## src/rtl/vector_rsv_station.sv

```systemverilog
// Vector reservation station for one vector functional unit.
// Buffers dispatched operations and their operand descriptors, wakes operands
// from tagged result broadcasts, and issues the oldest fully-ready entry.
// Optional build macro VRS_SAME_CYCLE_WAKEUP_EN: readiness and selection also
// see this cycle's broadcasts, so an entry woken this cycle can issue at once.
// Without it, out_* depend only on registered state (1-cycle wakeup-to-issue).

package Vector;
  typedef enum logic [2:0] {
    VU_ID_MADD    = 3'd0,
    VU_ID_CMP     = 3'd1,
    VU_ID_LS      = 3'd2,
    VU_ID_PLS     = 3'd3,
    VU_ID_PERMUTE = 3'd4
  } Unit_id;

  typedef struct packed {
    Unit_id     unit;
    logic [3:0] entry;
  } Rs_ref;

  typedef struct packed {
    logic [5:0] opcode;
    logic [4:0] vd;
    logic [4:0] vs1;
    logic [4:0] vs2;
  } Vector_operation;

  typedef struct packed {
    Rs_ref [1:0] src_ref;
    logic  [1:0] required;
    logic  [1:0] valid;
    logic        require_vcr;
    logic        vcr_valid;
  } Operands;
endpackage

module vector_rsv_station #(
  parameter int             DEPTH   = 4,
  parameter Vector::Unit_id UNIT_ID = Vector::VU_ID_MADD
) (
  input  logic                    clk,
  input  logic                    reset,
  input  logic                    flush,
  input  logic                    in_valid,
  output logic                    in_ready,
  input  Vector::Vector_operation in_op,
  input  Vector::Operands         in_opnd,
  output Vector::Rs_ref           alloc_ref,
  input  logic                    wb_valid,
  input  Vector::Rs_ref           wb_ref,
  input  logic                    vcr_wb_valid,
  output logic                    out_valid,
  input  logic                    out_ready,
  output Vector::Vector_operation out_op,
  output Vector::Operands         out_opnd,
  output Vector::Rs_ref           out_ref
);

  localparam int EW = 4;

  // Apply a broadcast and a condition-register write to one operand record.
  function automatic Vector::Operands wake(input Vector::Operands o,
                                           input logic wv,
                                           input Vector::Rs_ref wr,
                                           input logic vv);
    Vector::Operands r;
    r = o;
    for (int k = 0; k < 2; k++) begin
      if (wv && (o.src_ref[k] == wr) && o.required[k]) r.valid[k] = 1'b1;
    end
    if (vv && o.require_vcr) r.vcr_valid = 1'b1;
    return r;
  endfunction

  logic [DEPTH-1:0]        busy_reg;
  Vector::Vector_operation op_reg    [DEPTH];
  Vector::Operands         opnd_reg  [DEPTH];
  logic [DEPTH-1:0]        older_reg [DEPTH];  // older_reg[i][j]: i allocated before j

  Vector::Operands  woken [DEPTH];
  Vector::Operands  view  [DEPTH];
  logic [DEPTH-1:0] col   [DEPTH];  // col[j][i] = older_reg[i][j]
  logic [DEPTH-1:0] ready;
  logic [DEPTH-1:0] oldest;

  logic [EW-1:0] alloc_idx;
  logic [EW-1:0] sel_idx;
  logic          alloc_fire;
  logic          issue_fire;
  Vector::Operands in_opnd_woken;

  genvar gi, gj;
  generate
    for (gi = 0; gi < DEPTH; gi++) begin : g_entry
      assign woken[gi] = wake(opnd_reg[gi], wb_valid, wb_ref, vcr_wb_valid);
`ifdef VRS_SAME_CYCLE_WAKEUP_EN
      assign view[gi] = woken[gi];
`else
      assign view[gi] = opnd_reg[gi];
`endif
      assign ready[gi] = busy_reg[gi]
                       & (~view[gi].required[0] | view[gi].valid[0])
                       & (~view[gi].required[1] | view[gi].valid[1])
                       & (~view[gi].require_vcr | view[gi].vcr_valid);
      for (gj = 0; gj < DEPTH; gj++) begin : g_col
        assign col[gi][gj] = older_reg[gj][gi];
      end
      // An entry is oldest-ready when no older entry is also ready.
      assign oldest[gi] = ready[gi] & ~|(ready & col[gi]);
    end
  endgenerate

  // Lowest-index free entry for the next dispatch.
  always_comb begin
    alloc_idx = '0;
    for (int i = DEPTH - 1; i >= 0; i--) begin
      if (!busy_reg[i]) alloc_idx = EW'(i);
    end
  end

  // Encode the oldest ready entry; ages form a total order so one bit is set.
  always_comb begin
    sel_idx = '0;
    for (int i = DEPTH - 1; i >= 0; i--) begin
      if (oldest[i]) sel_idx = EW'(i);
    end
  end

  // Read out the selected entry.
  always_comb begin
    out_op   = '0;
    out_opnd = '0;
    for (int i = 0; i < DEPTH; i++) begin
      if (sel_idx == EW'(i)) begin
        out_op   = op_reg[i];
        out_opnd = view[i];
      end
    end
  end

  assign in_ready        = ~&busy_reg;
  assign out_valid       = |ready;
  assign alloc_fire      = in_valid & in_ready & ~flush;
  assign issue_fire      = out_valid & out_ready;
  assign in_opnd_woken   = wake(in_opnd, wb_valid, wb_ref, vcr_wb_valid);
  assign alloc_ref.unit  = UNIT_ID;
  assign alloc_ref.entry = alloc_idx;
  assign out_ref.unit    = UNIT_ID;
  assign out_ref.entry   = sel_idx;

  // Entry state: allocation with broadcast bypass, wakeup, issue, flush.
  always_ff @(posedge clk or posedge reset) begin
    if (reset) begin
      for (int i = 0; i < DEPTH; i++) begin
        busy_reg[i] <= 1'b0;
        op_reg[i]   <= '0;
        opnd_reg[i] <= '0;
      end
    end else begin
      for (int i = 0; i < DEPTH; i++) begin
        if (flush) begin
          busy_reg[i] <= 1'b0;
        end else if (alloc_fire && (alloc_idx == EW'(i))) begin
          busy_reg[i] <= 1'b1;
          op_reg[i]   <= in_op;
          opnd_reg[i] <= in_opnd_woken;
        end else begin
          if (issue_fire && (sel_idx == EW'(i))) busy_reg[i] <= 1'b0;
          if (busy_reg[i]) opnd_reg[i] <= woken[i];
        end
      end
    end
  end

  // Age matrix: new entry is younger than every surviving busy entry.
  always_ff @(posedge clk or posedge reset) begin
    if (reset) begin
      for (int i = 0; i < DEPTH; i++) older_reg[i] <= '0;
    end else if (flush) begin
      for (int i = 0; i < DEPTH; i++) older_reg[i] <= '0;
    end else begin
      for (int i = 0; i < DEPTH; i++) begin
        for (int j = 0; j < DEPTH; j++) begin
          if (issue_fire && ((sel_idx == EW'(i)) || (sel_idx == EW'(j))))
            older_reg[i][j] <= 1'b0;
          if (alloc_fire && (alloc_idx == EW'(j)))
            older_reg[i][j] <= busy_reg[i] & ~(issue_fire && (sel_idx == EW'(i)));
          if (alloc_fire && (alloc_idx == EW'(i)))
            older_reg[i][j] <= 1'b0;
        end
      end
    end
  end

endmodule

```

## config.mk

```make
export PLATFORM = asap7
export DESIGN_NAME = vector_rsv_station
export DESIGN_NICKNAME = d
export VERILOG_FILES = /design/src/rtl/vector_rsv_station.sv
export SDC_FILE = /design/constraint.sdc
export NUM_CORES = 1
export LEC_CHECK = 0
export BUFFER_PORTS_ARGS = -buffer_cell BUFx2_ASAP7_75t_R
export CAP_MARGIN = 20
export CORE_MARGIN = 1
export CORE_UTILIZATION = 65
export CORNER = TC
export CTS_CLUSTER_DIAMETER = 40
export CTS_CLUSTER_SIZE = 40
export DETAILED_ROUTE_END_ITERATION = 8
export MAX_ROUTING_LAYER = M5
export PLACE_DENSITY = 0.95
export SLEW_MARGIN = 20
export SYNTH_ARGS = -nofsm -noshare
export SYNTH_HDL_FRONTEND = slang
export SYNTH_SLANG_ARGS = --single-unit
```

## constraint.sdc

```tcl
# times in ps, capacitances in fF
create_clock -name clk -period 920 [get_ports clk]
set_input_delay 46 -clock clk [delete_from_list [all_inputs] [get_ports clk]]
set_output_delay 46 -clock clk [all_outputs]
set_load 5 [all_outputs]
```

# After elaboration in Yosys (flattened, before gate mapping)
# Cells that the tools add are included.
dict set report op_classes {
  addsub 0
  mul 0
  n_div 0
  magnitude_cmp 0
  n_eq_ne 16
  n_shift 0
  mux 86
  bitwise_logic 56
  reduce_logical 100
}
# operator count
set op_table {}
lappend op_table {{20-bit two-way mux} 8}
lappend op_table {{21-bit two-way mux} 4}
lappend op_table {{7-bit == test} 10}
lappend op_table {{1-bit two-way mux} 61}
lappend op_table {{4-bit two-way mux} 10}
lappend op_table {{1-bit logical AND} 39}
lappend op_table {{3-bit AND reduction} 12}
lappend op_table {{2-bit nonzero test} 16}
lappend op_table {{4-bit nonzero test} 6}
lappend op_table {{1-bit AND} 23}
lappend op_table {{4-bit OR reduction} 5}
lappend op_table {{1-bit NOT} 17}
lappend op_table {{4-bit AND} 4}
lappend op_table {{4-bit by 2-bit == test with 1-bit output, second input constant} 4}
lappend op_table {{16-bit two-way mux} 1}
lappend op_table {{1-bit OR} 12}
lappend op_table {{3-bit nonzero test} 4}
lappend op_table {{4-bit by 1-bit == test with 1-bit output, second input constant} 2}
lappend op_table {{4-bit logical NOT} 2}
lappend op_table {{2-bit AND reduction} 4}
lappend op_table {{1-bit logical OR} 6}
lappend op_table {{1-bit logical NOT} 5}
lappend op_table {{2-bit two-way mux} 2}
lappend op_table {{4-bit AND reduction} 1}
dict set report totals {
  reg_bits 184
  latchBits 0
  mem_bits_rw 0
  mem_bits_ro 0
  input_bits 55
  out_inout_bits 57
  word_cells 330
  mem_count 0
}

# Logic depth before layout (Yosys ltp)
# Gate-level depths: netlist of run 1.
dict set report depth {
  depth_word 20
  mapped_depth 10
  depth_no_buf 9
}

# Worst setup path after synthesis of run 1
# OpenSTA, ideal clock, no wires.
dict set report synth_path {
  kind {flip-flop to output port}
  from {reg opnd_reg[5] (netlist bit)}
  to {out out_op[10] (netlist bit)}
  t_arrival_ps 343.7
  required_ps 874.0
  setup_slack_ps 530.3
  stages_incl_launch_ff 11
  path_buffers 1
  path_cell_list {DFFASRHQNx1 INVx2 AO21x2 OR3x1 AND4x2 AO211x2 INVx3 BUFx6f AND2x2 OR3x1 AOI22x1}
}
# element line
set synth_lines {}
lappend synth_lines {{start, declared} 78} ;# Vector::Operands opnd_reg [DEPTH];
lappend synth_lines {{start signal, assigned by index} 167} ;# opnd_reg[i] <= in_opnd_woken;
lappend synth_lines {{start signal, assigned by index} 170} ;# if (busy_reg[i]) opnd_reg[i] <= woken[i];
lappend synth_lines {{end, declared} 55} ;# output Vector::Vector_operation out_op,

==> results of run 1 <==
cells in the mapped netlist, types with 3 or more instances:
cell,instances
AND2x2,68
AND3x1,14
AND4x1,3
AO211x2,3
AO21x1,87
AO221x1,6
AO22x2,3
AOI21x1,21
AOI22x1,27
BUFx2,69
BUFx3,7
DFFASRHQNx1,180
INVx1,30
INVx2,8
NAND2x1,90
NOR2x1,62
NOR3x1,3
OA211x2,11
OA21x2,113
OA222x2,10
OA22x2,6
OAI21x1,12
OAI22x1,13
OR2x2,5
OR3x1,38
OR4x1,20
OR5x1,6
XNOR2x2,63
what timing repair did:
item | CTS | global route
hold buffers | 46 | 23
setup endpoints to repair | 0 | 0
endpoints found under the hold margin | 198 | 74
cells by family (layout without fill, tap and decap cells):
logic type / after synthesis / in the layout / share of synthesized area (%)
buffers and inverters: 120 / 257 / 5.352
flip-flops: 180 / 180 / 45.13
XOR/XNOR: 63 / 63 / 6.683
other: 2 / 190 / 0.05786
AO/OA/AOI/OAI: 321 / 321 / 23.92
AND/OR/NAND/NOR: 315 / 315 / 18.85
worst paths after layout:
| path | start | end | slack [ps] | cells after the start |
|---|---|---|---|---|
| setup reg to reg | busy_reg[1]$_DFFE_PP0P_ | col[2]$_DFFE_PP0P_ | 391 | 8 |
| hold reg to reg | col[13]$_DFFE_PP0P_ | col[13]$_DFFE_PP0P_ | 60 | 1 |
| hold / removal | in_op[13] | op_reg[76]$_DFFE_PP0P_ | 3 | 4 |
| setup / recovery | busy_reg[1]$_DFFE_PP0P_ | out_op[16] | 199 | 9 |
| max in group asynchronous | reset | col[0]$_DFFE_PP0P_ | 722 | 6 |
| min in group asynchronous | reset | opnd_reg[55]$_DFFE_PP0P_ | 7 | 4 |
power breakdown:
group | internal [W] | total (W) | switching, W | leakage [nW]
clock network | 0.0000947 | 0.000196 | 0.000102 | 7.65
logic | 0.000152 | 0.000291 | 0.000139 | 86.3
registers | 0.000283 | 0.000340 | 0.0000569 | 33.1
total | 0.000530 | 0.000828 | 0.000298 | 127
area by class of cell:
type,instances,area [sq um]
Multi-Input combinational cell,699,74.77
Sequential cell,180,68.23
Fill cell,919,52.55
Timing Repair Buffer,185,14.23
Tie cell,190,8.311
Clock buffer,19,3.747
Tap cell,112,3.266
Clock inverter,13,2.362
Inverter,40,1.968
metrics by stage:
step,cells,area [sq um]
6_report,1438,176.9
5_1_grt,1438,176.9
4_1_cts,1412,174.5
3_3_place_gp,1334,165.0
3_5_place_dp,1334,165.0
2_1_floorplan,1189,159.4
worst min-delay path, cell delays in order:
cell and delay (ps):
BUFx2 15, BUFx2 22, NOR2x1 12, AOI21x1 9
routing by layer:
| layer | vias to the layer above | wire length (um) |
|---|---|---|
| M7 | - | 0 |
| M6 | 0 | 0 |
| M5 | 0 | 138 |
| M4 | 178 | 627 |
| M3 | 1426 | 1934 |
| M2 | 6107 | 1039 |
| M1 | 3891 | - |
==> out/results.ini, run 1 <==
[floorplan]
core_sq_um = 229.4
start_util_pct = 65.89
die_w_um = 17.25
die_h_um = 17.25
rows = 56
pin_count = 112
die_area_sq_um = 297.6

[route]
vias = 11602
drt-initial-drc-count = 406
routedWlPerCell_um = 2.601
drt-pass1-iter-count = 4
drt-total-wl_um = 3740
drc = 0
vias_per_cell = 8.068
ant_nets = 0

[setup_path]
crit_family = compound AO/OA/AOI/OAI gates
critical_path_class = reg2out
path_cells = INVx1 > OA211x2 > AND4x2 > AO211x2 > INVx3 > NAND2x1 > OA222x2 > OAI21x1 > BUFx2
cp.required_ps = 874
start_kind = flop
worstPathMaxFanout = 37
worstPathArrival_ps = 675
worstSetupEndpointType = output pin
crit_buf_inv = 3
max_stage_delay_ps = 94
slowest_stage = DFFASRHQNx1

[cells_and_area]
syn_to_final_growth_pct = 17.00
final_nets = 1368
final_cell_mix = DFFASRHQNx1 (180), TIEHIx1 (180), BUFx2 (170)
finish.utilization_pct = 77.10
n_antenna_cell = 0
drive_gt1_share_pct = 38.99
largest_reg_flops = 84

[cts]
cts_buffers = 17
cts-resized-gates = 0
postCtsSetupRepairBufs = 0
clk_pin_slew_worst_paths_ps = 19
cts.sinks = 180
cts_buffer_depth = 2
clk-insertion-delay-late_ps = 90
htree_levels = 4
root_buffer = BUFx4
tritoncts = built

[place]
gp_congestion = 0.6769
io_buffer_count = 101
place_hpwl_um = 2286
post-place-ws_ps = 331.8

[timing]
rsz0062_at_grt = false
timing.hold.ws_ps = 2.726
max_slew_margin_pct = 31.19
fmax_mhz = 1387
period_share_pct = 78.37
maxSlewViolCount = 0
finalSetupTns_ps = 0
finalCriticalPeriod_ps = 721.0
finalWorstSetupSlack_ps = 199.0
worstMarginPinSlew_ps = 220.2
hold_viol = 0
fin_skew_ps = 8.772
setup-violations-final = 0

[global_route]
grt_start_max_net_pins = 127
grt_usage_pct = 18.86
m4_usage_pct = 3.346
grt_pass1_wl_um = 5510
grt_use_m3_pct = 30.46
grt_pass1_vias = 10228
busiest_layer = M2
grt_use_m2_pct = 32.93
grt.overflow.total = 0

[synthesis]
ys_warn_count = 1
synthesis.area_sq_um = 151.2
yosysUniqueCellTypes = 43
synth_seq_cells = 180
yosys.area.top_type = DFFASRHQNx1
synth_top_area_share_pct = 45.13
synth_ff_type = DFFASRHQNx1
synthArstFlopShare_pct = 100.0
synth.area.top_cells = DFFASRHQNx1 (45%), OA21x2 (7.6%), XNOR2x2 (6.7%)
yosysSeqAreaShare_pct = 45.13
syn_area_per_cell_sq_um = 0.1510
synthCells = 1001

[flow_run]
drv_cap = 0

[power_and_ir_drop]
p_leak_nw = 127.0
finalPower_w = 0.0008277
ir_worst_vdd_mv = 1.817
powerDensity_mw_per_mm2 = 4679

[worst_hold_path]
hp-class = in2reg

[run_status]
status = finished clean

Note: power is estimated with default switching activity, not from simulation.
==> run 2: changes to the inputs <==
Settings changed: CORE_UTILIZATION 65 to 54, PLACE_DENSITY 0.95 to 0.89.
Clock period 920 ps to 625 ps, I/O delays scaled along.
==> run 2 against run 1 <==
Setup slack got worse by 170 ps. Clock power rose by 37%. Global-route usage fell by 2.8 points. Cell area rose by 0.82%. Critical path depth rose by 1. Cell count rose by 2.3%. The run now ends with max-slew violations unresolved. Die area rose by 18%. Sequential share of layout area fell by 0.31 points.
==> out/results.ini, run 2 (synthesis results as in run 1) <==
[run_status]
status = complete, but fails checks
violations = max-slew violations

[setup_path]
worstPathArrival_ps = 564  ; -111 ps
ff2ff_path_depth = 9  ; +1
critical_path_class = reg2out
start_kind = flop
worstPathMaxFanout = 19  ; -49%
worstSetupEndpointType = output pin
cp.required_ps = 594  ; -280 ps

[cells_and_area]
final_common_cell = BUFx2
finish.utilization_pct = 64.89  ; -12 points
final_nets = 1392  ; +1.8%
nFillCells = 1249  ; +36%
final_cell_mix = BUFx2 (186), DFFASRHQNx1 (180), TIEHIx1 (180)
n_antenna_cell = 0  ; unchanged
drive_gt1_share_pct = 39.96  ; +0.97 points
regArea_sq_um = 68.23  ; unchanged
stdcell_area_sq_um = 178.3  ; +0.82%
multi_input_comb_area_sq_um = 75.09  ; +0.43%
syn_to_final_growth_pct = 17.96
largest_reg_flops = 84  ; unchanged

[cts]
root_buffer = BUFx4
htree_levels = 4  ; unchanged
tritoncts = built
clk-insertion-delay-late_ps = 87  ; -4 ps
clk_pin_slew_worst_paths_ps = 20  ; about the same
cts_buffer_depth = 2  ; unchanged
cts.sinks = 180  ; unchanged
cts_buffers = 17  ; unchanged

[global_route]
grt.overflow.total = 0  ; unchanged
grt_pass1_vias = 10256  ; +0.27%
grt_start_max_net_pins = 121  ; -4.7%
grt_usage_pct = 16.09  ; -2.8 points
grt_pass1_wl_um = 5444  ; -1.2%

[timing]
timing.hold.ws_ps = 0.1456  ; -2.580 ps
fin_skew_ps = 6.167  ; -2.604 ps
setup-violations-final = 0  ; unchanged
maxSlewViolCount = 47  ; +47
max_slew_margin_pct = -8.236  ; -39 points
rsz0062_at_grt = false
period_share_pct = 95.26
finalCriticalPeriod_ps = 595.4
worstMarginPinSlew_ps = 346.4  ; +126.2 ps
fmax_mhz = 1680
finalSetupTns_ps = 0  ; unchanged
hold_viol = 0  ; unchanged

[floorplan]
die_area_sq_um = 350.9  ; +18%
die_w_um = 18.73  ; +8.6%
die_h_um = 18.73  ; +8.6%
pin_count = 112  ; unchanged
start_util_pct = 55.01  ; -11 points
rows = 61  ; +8.9%
core_sq_um = 274.8  ; +20%

[place]
placed_cell_area_sq_um = 165.8  ; +0.46%
gp_congestion = 0.6652  ; -1.7%
place_hpwl_um = 2387  ; +4.4%
io_buffer_count = 101  ; unchanged

[flow_run]
drv_cap = 0  ; unchanged

[power_and_ir_drop]
pwr-share-comb_pct = 35.6  ; +0.4 points
seqPwrFrac_pct = 41.9  ; +0.8 points
p_clk_share_pct = 22.5  ; -1.2 points
p_int_w = 0.0007744  ; +46%
p_switching_w = 0.0004176  ; +40%
powerDensity_mw_per_mm2 = 6685  ; +43%
finalPower_w = 0.001192  ; +44%
ir_worst_vdd_mv = 3.775  ; +110%
swShare_pct = 35.03  ; -0.92 points
p_leak_nw = 128.6  ; +1.2%

[worst_hold_path]
hp-class = in2async

[route]
drt-pass1-iter-count = 4  ; unchanged
ant_nets = 0  ; unchanged
routedWlPerCell_um = 2.452  ; -5.7%
vias = 11474  ; -1.1%
drc = 0  ; unchanged
drt-initial-drc-count = 424  ; +4.4%
vias_per_cell = 7.800  ; -3.3%
drt-total-wl_um = 3607  ; -3.6%

==> run 2: cell types whose count changed in the layout (fill, tap and decap cells not counted), moves of 2 or more <==
cell,delta
BUFx2,+16
BUFx3,+6
INVx8,-3
BUFx6f,+2
INVx3,+2
INVx4,+2
INVx6,-2
==> run 2: power by group through the flow <==
stage | logic, W | clock network, W | registers (W)
after floorplan | 0.000350 | 0 | 0.000493
after global placement | 0.000405 | 0 | 0.000503
after detailed placement | 0.000409 | 0 | 0.000504
after CTS | 0.000420 | 0.000267 | 0.000498
after global routing | 0.000440 | 0.000277 | 0.000503
final | 0.000425 | 0.000268 | 0.000499
==> run 2: path summary, 6_finish.rpt <==
kind | slack (ps) | start | endpoint
setup / recovery | 30 | busy_reg[2]$_DFFE_PP0P_ | out_opnd[19]
hold / removal | 0.1 | reset | op_reg[0]$_DFFE_PP0P_
max in group asynchronous | 417 | reset | opnd_reg[23]$_DFFE_PP0P_
min in group clk | 4 | in_op[13] | op_reg[76]$_DFFE_PP0P_
setup reg to reg | 150 | busy_reg[2]$_DFFE_PP0P_ | col[2]$_DFFE_PP0P_
hold reg to reg | 58 | col[13]$_DFFE_PP0P_ | col[13]$_DFFE_PP0P_
==> run 2: worst max-delay path, stage by stage (launching register included) <==
cell	delay, ps
DFFASRHQNx1	102
AO21x2	43
OR3x1	20
AND4x2	51
AO211x2	59
INVx3	41
BUFx3	44
AND2x2	29
OR3x1	30
AOI22x1	17
BUFx2	33
==> run 2: cell type report <==
class                           instances  area share, %
Sequential cell                       180          38.26
Clock inverter                         12          1.014
Tap cell                              122          1.995
Inverter                               40          1.112
Timing Repair Buffer                  207          8.806
Clock buffer                           19          2.044
Multi-Input combinational cell        701          42.11
Tie cell                              190          4.660
==> run 2: routing by layer <==
layer	up-vias	GRT usage [%]	wire, um
M1	3942	-	-
M2	6228	28.92	1108
M3	1154	25.89	1817
M4	150	2.743	559
M5	0	2.700	121
M6	0	-	0
M7	-	-	0
==> run 2: stage by stage <==
step,cells,setup slack [ps]
2_1_floorplan,1189,102.2
3_3_place_gp,1348,106.3
6_report,1471,29.63
5_1_grt,1471,20.76
4_1_cts,1463,2.916
3_5_place_dp,1348,96.32
==> run 2: what timing repair did <==
item | CTS | global route
hold buffers | 84 | 0
setup buffers | 0 | 4
setup endpoints to repair | 0 | 33
resized for setup | 0 | 1
endpoints found under the hold margin | 230 | 0
==> run 3: changes to the inputs <==
Settings changed: ABC_AREA set to 1, CORE_UTILIZATION 54 to 61, PLACE_DENSITY 0.89 to 0.94, SKIP_CTS_REPAIR_TIMING set to 1.
Clock period 625 ps to 608 ps, I/O delays scaled along.
==> run 3 against run 2 <==
The run now ends clean. Via count increased by 14%. Register-to-register slack worse by 26 ps. First-iteration DRC count up 0.94%. Area after synthesis increased by 6.6%. Clock power increased by 10%. Clock-buffer cell count up 3. Sequential power is 6.2% lower. Cell count grew 13%. Clock skew up 0.45 ps. Die area shrank 5.0%. Global-route usage rose by 2.8 points. Setup slack got worse by 13 ps. Critical path type unchanged. Critical endpoint is now out_opnd[11]. Largest cell class unchanged.
==> out/results.ini, run 3 <==
[run_status]
status = finished clean

[power_and_ir_drop]
p_switching_w = 0.0004636  ; +11%
ir_worst_vdd_mv = 2.499  ; -34%
seqPwrFrac_pct = 38.8  ; -3.1 points
pwr-share-comb_pct = 36.5  ; +0.9 points
swShare_pct = 38.52  ; +3.5 points
powerDensity_mw_per_mm2 = 6345  ; -5.1%
p_leak_nw = 133.2  ; +3.6%
p_int_w = 0.0007399  ; -4.5%
p_clk_share_pct = 24.6  ; +2.1 points

[synthesis]
synth_most_common_cell = DFFASRHQNx1
synthCells = 1181  ; +18%
synth_top_area_share_pct = 42.35  ; -2.8 points
synth.area.top_cells = DFFASRHQNx1 (42%), AO21x1 (9.4%), NOR2x1 (7.3%)
synth_seq_cells = 180  ; unchanged
yosysSeqAreaShare_pct = 42.35  ; -2.8 points
synth_ff_type = DFFASRHQNx1
yosys.area.top_type = DFFASRHQNx1
ys_warn_count = 1  ; unchanged
syn_area_per_cell_sq_um = 0.1364  ; -9.7%
synth_common_cells = DFFASRHQNx1 (180), AO21x1 (173), INVx1 (144), NOR2x1 (134), AND3x1 (108)
synthesis.area_sq_um = 161.1  ; +6.6%
yosysUniqueCellTypes = 39  ; -9.3%
synthArstFlopShare_pct = 100.0  ; unchanged

[worst_hold_path]
holdCritStartpoint = in_op[17]
hp-class = in2reg

[global_route]
grt_usage_pct = 18.84  ; +2.8 points
grt.overflow.total = 0  ; unchanged
grt_pass1_vias = 11188  ; +9.1%
grt_start_max_net_pins = 101  ; -17%
grt_pass1_wl_um = 6185  ; +14%

[cts]
cts.sinks = 180  ; unchanged
tritoncts = built
clk_pin_slew_worst_paths_ps = 19  ; about the same
cts_buffer_depth = 2  ; unchanged
root_buffer = BUFx4
cts_buffers = 17  ; unchanged
clk-insertion-delay-late_ps = 87  ; about the same
htree_levels = 4  ; unchanged

[floorplan]
die_h_um = 18.25  ; -2.6%
pin_count = 112  ; unchanged
die_w_um = 18.25  ; -2.6%
start_util_pct = 62.44  ; +7.4 points
core_sq_um = 258.1  ; -6.1%
rows = 59  ; -3.3%
die_area_sq_um = 333.2  ; -5.0%

[setup_path]
crit_start = busy_reg[1]$_DFFE_PP0P_
slowest_stage = DFFASRHQNx1
cp.required_ps = 578  ; -16 ps
crit_family = simple AND/OR/NAND/NOR gates
ff2ff_path_depth = 11  ; +2
crit_buf_inv = 3  ; unchanged
worstSetupEndpointType = output pin
worstPathArrival_ps = 561  ; -3 ps
max_stage_delay_ps = 90  ; -12 ps
start_kind = flop
endpoint = out_opnd[11]
worstPathMaxFanout = 23  ; +4
critical_path_depth = 11  ; +1
r2r-start = busy_reg[1]$_DFFE_PP0P_
r2r_slack_ps = 125  ; -26 ps
critical_path_class = reg2out
reg2reg_to = col[11]$_DFFE_PP0P_
path_cells = AOI21x1 > INVx3 > NOR2x1 > OAI21x1 > NOR2x2 > NOR2x2 > NAND2x2 > INVx3 > AOI22x1 > AOI21x1 > BUFx2

[route]
drt-pass1-iter-count = 4  ; unchanged
drt-initial-drc-count = 428  ; +0.94%
ant_nets = 0  ; unchanged
wl_m2_um = 1140  ; +2.9%
vias = 13102  ; +14%
vias_per_cell = 7.864  ; +0.82%
drc = 0  ; unchanged
drt-total-wl_um = 4311  ; +20%
routedWlPerCell_um = 2.588  ; +5.5%
wl_m3_um = 2229  ; +23%
wl_m4_um = 827  ; +48%

[cells_and_area]
syn_to_final_growth_pct = 17.72
stdcell_area_sq_um = 189.7  ; +6.4%
final_common_cell = BUFx2
final_nets = 1590  ; +14%
final_cell_mix = BUFx2 (217), DFFASRHQNx1 (180), TIEHIx1 (180)
n_antenna_cell = 0  ; unchanged
drive_gt1_share_pct = 23.00  ; -17 points
largest_reg_flops = 84  ; unchanged

[place]
io_buffer_count = 101  ; unchanged
placed_cell_area_sq_um = 174.8  ; +5.4%
gp_congestion = 0.7539  ; +13%
place_hpwl_um = 2683  ; +12%

[timing]
finalCriticalPeriod_ps = 591.8
max_slew_margin_pct = 20.82  ; +29 points
period_share_pct = 97.34
setup-violations-final = 0  ; unchanged
worstMarginPinSlew_ps = 253.4  ; -92.97 ps
fmax_mhz = 1690
maxSlewViolCount = 0  ; -100%
hold_viol = 0  ; unchanged
fin_skew_ps = 6.622  ; +0.4549 ps
finalSetupTns_ps = 0  ; unchanged

[flow_run]
drv_cap = 0  ; unchanged

run 3: metal layers:
| layer | part of all wire, % | vias up | track usage, % |
|---|---|---|---|
| M2 | 26 | 6864 | 33.60 |
| M1 | - | 4416 | - |
| M6 | 0 | 0 | - |
| M4 | 19 | 140 | 3.434 |
| M7 | 0 | - | - |
| M5 | 2.6 | 0 | 3.118 |
| M3 | 52 | 1682 | 30.49 |
run 3: worst min path at each step:
stage / end / slack, ps / cells past startpoint
3_5_place_dp: col[10]$_DFFE_PP0P_ / 57 / 1
2_1_floorplan: op_reg[37]$_DFFE_PP0P_ / 38 / 1
5_1_grt: op_reg[11]$_DFFE_PP0P_ / -1 / 4
3_3_place_gp: col[10]$_DFFE_PP0P_ / 57 / 1
4_1_cts: op_reg[49]$_DFFE_PP0P_ / -34 / 2
6_report: op_reg[59]$_DFFE_PP0P_ / 2 / 4
run 3: power groups by stage:
stage | Clock [W] | Sequential (W) | Combinational [W]
final | 0.000296 | 0.000468 | 0.000440
after global routing | 0.000304 | 0.000470 | 0.000454
after CTS | 0.000292 | 0.000466 | 0.000410
after detailed placement | 0 | 0.000472 | 0.000406
after global placement | 0 | 0.000470 | 0.000400
after floorplan | 0 | 0.000464 | 0.000343
run 3: area by class of cell:
type | instances | area, sq um
repair buffers | 232 | 17.90
fillers | 988 | 68.38
clock buffers | 22 | 4.228
inverters | 153 | 6.955
flip-flops and latches | 180 | 68.23
well taps | 118 | 3.441
multi-input cells | 761 | 78.97
clock inverters | 10 | 1.648
tie cells | 190 | 8.311
run 3: kinds of logic after synthesis:
logic type | after synthesis | share of synthesized area, %
AOI/OAI and AO/OA | 359 | 23.70
and+or+nand+nor | 354 | 20.53
buffers and inverters | 238 | 8.596
DFF | 180 | 42.35
xor gates and xnor gates | 48 | 4.777
other | 2 | 0.05429
run 3: per-stage QoR:
step / hold slack (ps) / instances / util (%) / worst slack [ps] / power [W]
2_1_floorplan: 38.30 / 1369 / - / 86.06 / 0.0008075
4_1_cts: -33.58 / 1549 / 70.01 / 24.33 / 0.001168
6_report: 2.069 / 1666 / 73.50 / 16.18 / 0.001204
5_1_grt: -1.316 / 1666 / 73.50 / -1.097 / 0.001228
3_5_place_dp: 57.20 / 1517 / 67.73 / 120.9 / 0.0008784
3_3_place_gp: 56.71 / 1517 / 67.73 / 129.3 / 0.0008705
run 3: worst register-to-register path, stage delays in order (launching register included):
cell,delay [ps]
DFFASRHQNx1,90
AOI21x1,44
INVx3,21
NOR2x1,24
OAI21x1,22
NOR2x2,21
NOR2x2,25
NAND2x2,63
INVx3,71
AOI21x1,51
NAND2x1,20
OAI21x1,12
